### src/rtl/serial_tx.sv
// Start/data/stop serial transmitter with valid/ready input handshake.
// Data goes out LSB first; each bit is held for CLKS_PER_BIT clocks.
module serial_tx #(
    parameter int DATA_WIDTH   = 8,
    parameter int CLKS_PER_BIT = 4
) (
    input  logic                  clock,
    input  logic                  reset,
    input  logic [DATA_WIDTH-1:0] tx_data,
    input  logic                  tx_valid,
    output logic                  tx_ready,
    output logic                  tx_line,
    output logic                  busy
);

    localparam int CW = (CLKS_PER_BIT > 1) ? $clog2(CLKS_PER_BIT) : 1;
    localparam int IW = (DATA_WIDTH > 1) ? $clog2(DATA_WIDTH) : 1;
    localparam logic [CW-1:0] LAST_CNT = CW'(CLKS_PER_BIT - 1);
    localparam logic [IW-1:0] LAST_IDX = IW'(DATA_WIDTH - 1);

    typedef enum logic [1:0] {
        IDLE,
        START,
        DATA,
        STOP
    } state_t;

    state_t                r_state;
    logic [CW-1:0]         r_cnt;
    logic [IW-1:0]         r_idx;
    logic [DATA_WIDTH-1:0] r_shift;
    logic                  r_line;
    logic [DATA_WIDTH-1:0] w_shift_next;
    logic                  w_bit_done;

    assign w_shift_next = r_shift >> 1;
    assign w_bit_done   = (r_cnt == LAST_CNT);

    assign tx_ready = (r_state == IDLE) && !reset;
    assign busy     = (r_state != IDLE);
    assign tx_line  = r_line;

    always_ff @(posedge clock or posedge reset) begin
        if (reset) begin
            r_state <= IDLE;
            r_cnt   <= '0;
            r_idx   <= '0;
            r_shift <= '0;
            r_line  <= 1'b1;
        end else begin
            case (r_state)
                IDLE: begin
                    r_cnt <= '0;
                    r_idx <= '0;
                    if (tx_valid) begin
                        r_shift <= tx_data;
                        r_state <= START;
                        r_line  <= 1'b0;
                    end
                end
                START: begin
                    if (w_bit_done) begin
                        r_cnt   <= '0;
                        r_idx   <= '0;
                        r_state <= DATA;
                        r_line  <= r_shift[0];
                    end else begin
                        r_cnt <= r_cnt + CW'(1);
                    end
                end
                DATA: begin
                    if (w_bit_done) begin
                        r_cnt   <= '0;
                        r_shift <= w_shift_next;
                        if (r_idx == LAST_IDX) begin
                            r_idx   <= '0;
                            r_state <= STOP;
                            r_line  <= 1'b1;
                        end else begin
                            r_idx  <= r_idx + IW'(1);
                            r_line <= w_shift_next[0];
                        end
                    end else begin
                        r_cnt <= r_cnt + CW'(1);
                    end
                end
                STOP: begin
                    r_line <= 1'b1;
                    if (w_bit_done) begin
                        r_cnt   <= '0;
                        r_state <= IDLE;
                    end else begin
                        r_cnt <= r_cnt + CW'(1);
                    end
                end
                default: begin
                    r_state <= IDLE;
                    r_line  <= 1'b1;
                end
            endcase
        end
    end

endmodule

### config.mk
export PLATFORM = ihp-sg13g2
export DESIGN_NAME = serial_tx
export DESIGN_NICKNAME = d
export VERILOG_FILES = /design/src/rtl/serial_tx.sv
export SDC_FILE = /design/constraint.sdc
export NUM_CORES = 1
export LEC_CHECK = 0
export BUFFER_PORTS_ARGS = -buffer_cell sg13g2_buf_2
export CELL_PAD_IN_SITES_DETAIL_PLACEMENT = 0
export CELL_PAD_IN_SITES_GLOBAL_PLACEMENT = 1
export CORE_UTILIZATION = 35
export CTS_BUF_LIST = sg13g2_buf_4 sg13g2_buf_8
export DETAILED_ROUTE_END_ITERATION = 12
export GPL_TIMING_DRIVEN = 0
export PLACE_DENSITY_LB_ADDON = 0.1
export RECOVER_POWER = 100
export SLEW_MARGIN = 20
export SYNTH_ARGS = -nofsm -noshare
export SYNTH_HDL_FRONTEND = slang
export SYNTH_SLANG_ARGS = --single-unit
### constraint.sdc
create_clock -name clock -period 0.8 [get_ports clock]
set_input_delay 0.16 -clock clock [delete_from_list [all_inputs] [get_ports clock]]
set_output_delay 0.16 -clock clock [all_outputs]
set_load 0.03 [all_outputs]
==> impl_results.md, run 1 <==
- Run status: finished, violations left
- Failing checks: negative setup slack
- Pin count of the biggest net entering global routing: 9
- Gr ovfl total: 0
- XOR/XNOR share of the synthesized area: roughly 2.9%
- Kind of end point of the critical path: output pin
- Routed wire length: between 2 and 3 mm
- Final Hold Vio Count: 0
- Post-route antenna net violation count: 0
- Sequential fraction of the synthesis area: about half
- Relative slew margins: roughly nine tenths
- Hold Crit Class: input pin to flop
- CTS sink count: 16
- PD cells: ~1800 nW/µm²
- Worst setup margin: -93.7 ps
- Startpoint Class: flop
- Mux contribution to synthesized area: 15.5%
- Max-slew violations: 0
- Cell Area, Synth: ~1500 µm²
- Die span in y: slightly above 100 µm
- Critical path class: flop to output pin
- Tightest Pin Transition: 229 ps
- CTS tree: done
- Share of post-route cells with drive strength above 1: between 30% and 40%
- First-pass GRT wire length: 4.44 mm
- Tcrit/Tclk final: 112%
- DR DRC count: 0
- Max-fanout violation count: 0
- Avg WL per Cell: 22.7 µm
- Total CTS buffers: 5
- Die footprint: approximately 10000 µm²
- ANT cells: 0
- Vias: ~650
- Max Cap Violations: 0
- Synth warnings: 1
- Max Root-Sink Buffers: 2
- Leading cell type in the layout, fill and taps excluded: buf_2
- Setup violators final: 14
- Simple-gate share of the synthesized area: between 10% and 20%
- Post-route minimum period: 894 ps
- # rows: 17
- Worst-path maximum fanout: 4
- Antenna violations before repair: 0
- # fillers: between 200 and 300
- Via-per-instance ratio: ~5.4
- H-tree levels: 2
- Complex-gate fraction of the synthesized area: 10.6%
- Clock Latency Late Sink: between 150 and 200 ps
- # port buffers: 13
- Die X: between 100 and 150 µm
- HP Start: tx_data[7]
- Largest family of logic cells by synthesized area: multiplexers
- Starting DRT DRC Count: 55
- Root buf cell: buf_4
- Hold slack: roughly 140 ps
- Arrival time at the worst endpoint: around 730 ps
- Vias in the first global route: 728
- Placer congestion estimate: 0.489
- Clock skew: 3.86 ps
- Post-Syn Instances: 81
- Post-Syn Nets: between 90 and 100
- Crit path required time: 640 ps
- Detailed Routing Iterations Pass 1: 4
- Netlist cell types: 23
- Worst VDD drop: 11800 µV
- Synth Register Bits: 16
- Leakage Power: approximately 150 nW
- Critical Path Source: r_state[1]$_DFFE_PP0P_
- Ports: 14
- Starting density of the core: a little over a third
- Fmax: 1120 MHz
- Overall Power: 3.74 mW
- Final core occ: between 40 and 50%
- CTS clk-pin slew, worst paths: roughly 40 ps
- Most frequent cells in the layout: 15 x buf_2, 13 x mux2_1, 12 x dfrbpq_1, 9 x buf_8, 9 x buf_1
- Post-synthesis area per instance: roughly 19 µm²
- Reg2Reg Launch Point: r_state[1]$_DFFE_PP0P_
- Fin nets: between 100 and 150
- Hpwl dp: roughly 1.9 mm
- Total GRT Usage: just over 4%
- Syn-to-layout area delta: 36.5%
- RSZ-0062 raised after global routing: yes
- Core area: 4190 µm²
- Tap cells: 0
[metal layers]
layer	global-route usage (%)	vias up	share of wire, %	wire length, µm
Metal5	0	-	0	0
Metal4	0	0	0.25	7
Metal3	6.88	2	46	1270
Metal2	9.88	277	54	1480
Metal1	-	369	-	-
[cell families (layout without fill, tap and decap cells)]
kind of cell              count (synthesis)  in the layout
AOI/OAI and AO/OA                        16             16
xor gates and xnor gates                  3              3
and+or+nand+nor                          23             23
muxes                                    13             13
buffers and inverters                    10             50
DFF                                      16             16
[Yosys cell counts, drive strengths merged]
master,number,area [µm²]
a21o,2,25.4
a21oi,4,41.7
a22oi,2,21.7
and2,2,20.0
buf,3,61.7
dfrbpq,16,784
inv,7,38.1
mux2,13,236
nand2,8,61.7
nand2b,1,9.07
nand3,2,18.1
nor2,6,47.2
nor3,1,9.07
nor4,2,21.8
o21ai,8,72.6
or2,1,9.07
xnor2,2,29.0
xor2,1,14.5
[final timing paths]
check | endpoint | slack [ps] | depth (start not counted)
worst max-delay path | busy | -90 | 5
worst min-delay path | r_shift[7]$_DFFE_PP0P_ | 140 | 3
worst max register to register | r_shift[3]$_DFFE_PP0P_ | -90 | 7
worst min register to register | r_cnt[0]$_DFF_PP0_ | 280 | 1
max in group asynchronous | r_idx[2]$_DFFE_PP0P_ | 80 | 4
min in group asynchronous | r_shift[3]$_DFFE_PP0P_ | 230 | 2
[stage by stage]
| stage | std cells | instance area, µm² | TNS [ps] | setup WS, ps |
|---|---|---|---|---|
| floorplan | 81 | 1530 | -391 | -52.0 |
| global placement | 94 | 1650 | -1650 | -166 |
| detailed placement | 99 | 1680 | -5930 | -416 |
| CTS | 115 | 1940 | -900 | -115 |
| global route | 121 | 2080 | -1760 | -151 |
| finish | 121 | 2080 | -921 | -93.7 |
[registers in the layout (all words and copies together) (netlist names)]
name and flops:
r_shift 8, tx_line 1, r_state 2, r_idx 3, r_cnt 2
[cell type report]
cell class,instances,area [µm²],share of cell area (%)
Clock inverter,3,16.3,0.787
Timing Repair Buffer,33,426,20.5
Inverter,7,41.7,2.01
Multi-Input combinational cell,55,680,32.8
Clock buffer,5,72.6,3.50
Sequential cell,16,791,38.1
Buffer,2,47.2,2.27
[report_power, final]
group | internal, mW | switching, mW
clock network | 0.241 | 0.205
logic | 0.913 | 0.623
registers | 1.61 | 0.154
total | 2.76 | 0.982
[timing repair]
item | CTS | global route
setup endpoints to repair | 25 | 15
gates resized for setup | 19 | 15
cloned | 0 | 0
pin swaps | 5 | 9
setup buffers | 9 | 6
hold buffers | 0 | 0
[critical path: stages, from the launching register on]
cell,delay [ps]
dfrbpq_2,190
buf_8,80
nor2_2,80
inv_2,50
buf_4,70
buf_8,80
No activity file was read; power rests on OpenSTA's default activity.
==> run 2: changes to the inputs <==
Settings changed: MAX_ROUTING_LAYER from default to Metal4.
Clock period 0.8 ns to 0.9 ns, I/O delays scaled along.
==> impl_results.md, run 2 (synthesis results as in run 1) <==
- Hold slack: 165 ps
- # fillers: approximately 260
- Kind of end point of the critical path: output pin
- Cells after DPL: about 100
- Levels on crit path: 4
- Vias: approximately 640
- Critical path buffers and inverters: 2
- Detailed Routing Iterations Pass 1: 4
- CP top delay family: flip-flops
- Pin count of the biggest net entering global routing: 9
- Leakage Power: about 150 nW
- Critical path class: flop to output pin
- Run status: completed
- CTS sink count: 16
- Tcrit/Tclk final: roughly 95%
- Fmax: approximately 1200 MHz
- Critical R2R Capture: r_shift[5]$_DFFE_PP0P_
- Crit-path slowest cell: dfrbpq_2
- Crit path required time: between 700 and 800 ps
- Total GRT Usage: 5.81%
- Die X: ~100 µm
- Leading cell type in the layout, fill and taps excluded: mux2_1
- P_sw: around 800 µW
- Reg2Reg Launch Point: r_cnt[0]$_DFF_PP0_
- # port buffers: 13
- PD cells: 1620 nW/µm²
- Starting density of the core: ~36%
- Tap cells: 0
- Post-route minimum period: roughly 860 ps
- Max reg flops: 8
- Die span in y: about 100 µm
- Avg WL per Cell: roughly 23 µm
- Clock Latency Late Sink: ~190 ps
- R2r worst-path depth: 5
- CTS clk-pin slew, worst paths: about 40 ps
- Core area: approximately 4200 µm²
- Max-fanout violation count: 0
- Comb pwr share: 36.8%
- Hpwl dp: approximately 1.9 mm
- Most frequent cells in the layout: 13 x mux2_1, 12 x buf_1, 12 x buf_2, 12 x dfrbpq_1, 8 x o21ai_1
- Max Root-Sink Buffers: 2
- ANT cells: 0
- HP Start: tx_data[7]
- Post-Layout Cell Count: between 100 and 150
- Ports: 14
- DP Worst Slack: -347 ps
- Worst VDD drop: 6900 µV
- Syn-to-layout area delta: 23.9%
- Largest registers: r_shift: 8 flops, r_idx: 3 flops
- Die footprint: around 10000 µm²
- CP endpoint: tx_ready
- Startpoint Class: flop
- Worst setup margin: 43.7 ps
- Fin nets: around 130
- Tightest Pin Transition: roughly 230 ps
- Post-route antenna net violation count: 0
- DR DRC count: 0
- Share of post-route cells with drive strength above 1: 31.9%
- First-pass GRT wire length: 4.33 mm
- H-tree levels: 2
- CP most frequent cell: nor2_2
- Reg-to-reg slack, setup: 50 ps
- Final Hold Vio Count: 0
- Antenna violations before repair: 0
- Max Cap Violations: 0
- Vias in the first global route: between 700 and 800
- Total Neg Setup Slack: 0 ps
- Gr ovfl total: 0
- Worst path max stage delay: approximately 210 ps
- Clock power frac: a little under an eighth
- RSZ-0062 raised after global routing: yes
- Clock skew: about 1.7 ps
- # hold bufs at CTS: 0
- Top reg by flops: r_shift
- Worst-path maximum fanout: 3
- CTS tree: done
- Routed wire length: roughly 2.6 mm
- Hold Crit Class: input pin to flop
- Placer congestion estimate: about 0.6
- Root buf cell: buf_4
- Sw Ratio: 26.2%
- Critical Path Source: r_state[1]$_DFFE_PP0P_
- CP cell instances: nor2_2, inv_2, nor2_2, buf_8
- Part of the power in registers: 51.3%
- Via-per-instance ratio: roughly 5.7
- Starting DRT DRC Count: 23
- Total CTS buffers: 5
- Setup violators final: 0
- Max-slew violations: 0
- Arrival time at the worst endpoint: slightly below 700 ps
- Final core occ: between 40% and 50%
- Internal power: ~2.3 mW
- # rows: 17
- Relative slew margins: between 90% and 100%
[run 2: power by group through the flow]
stage | clock network [mW] | registers [mW] | logic [mW]
after floorplan | 0 | 1.51 | 0.775
after global placement | 0 | 1.54 | 0.941
after detailed placement | 0 | 1.55 | 0.971
after CTS | 0.378 | 1.56 | 1.06
after global routing | 0.415 | 1.60 | 1.23
final | 0.366 | 1.57 | 1.12
[run 2: worst reg2reg max path: stages (launching register included)]
cell and delay, ps:
dfrbpq_2 200, and2_2 110, nand2_2 60, a21oi_2 90
buf_8 100, mux2_1 160
[run 2: layout make-up]
cell class	count	area [µm²]	area share, %
inverters	7	41.7	2.22
flip-flops and latches	16	791	42.0
clock buffers	5	72.6	3.85
plain buffers	1	23.6	1.25
multi-input cells	55	650	34.5
repair buffers	29	305	16.2
[run 2: per-layer routing]
layer   wire length (µm)  global-route usage (%)  vias to the layer above
Metal1                 -                       -                      359
Metal2              1390                    10.5                      278
Metal3              1190                    6.64                        6
Metal4                36                       0                        0
Metal5                 0                       -                        -
[run 2: metrics by stage]
stage | power [mW] | cell area (µm²)
global route | 3.25 | 1880
CTS | 2.99 | 1820
finish | 3.05 | 1880
floorplan | 2.29 | 1520
global placement | 2.48 | 1640
detailed placement | 2.52 | 1680
[run 2: worst min-delay path by stage]
stage,to,cells past startpoint
after global placement,r_cnt[0]$_DFF_PP0_,1
after global routing,r_shift[7]$_DFFE_PP0P_,3
after floorplan,r_cnt[0]$_DFF_PP0_,1
final,r_shift[7]$_DFFE_PP0P_,3
after CTS,r_shift[7]$_DFFE_PP0P_,3
after detailed placement,r_cnt[0]$_DFF_PP0_,1
[run 2: timing repair]
action,CTS,global route
gates resized for setup,9,9
setup endpoints to repair,13,11
setup buffers,7,4
pin swaps,3,4
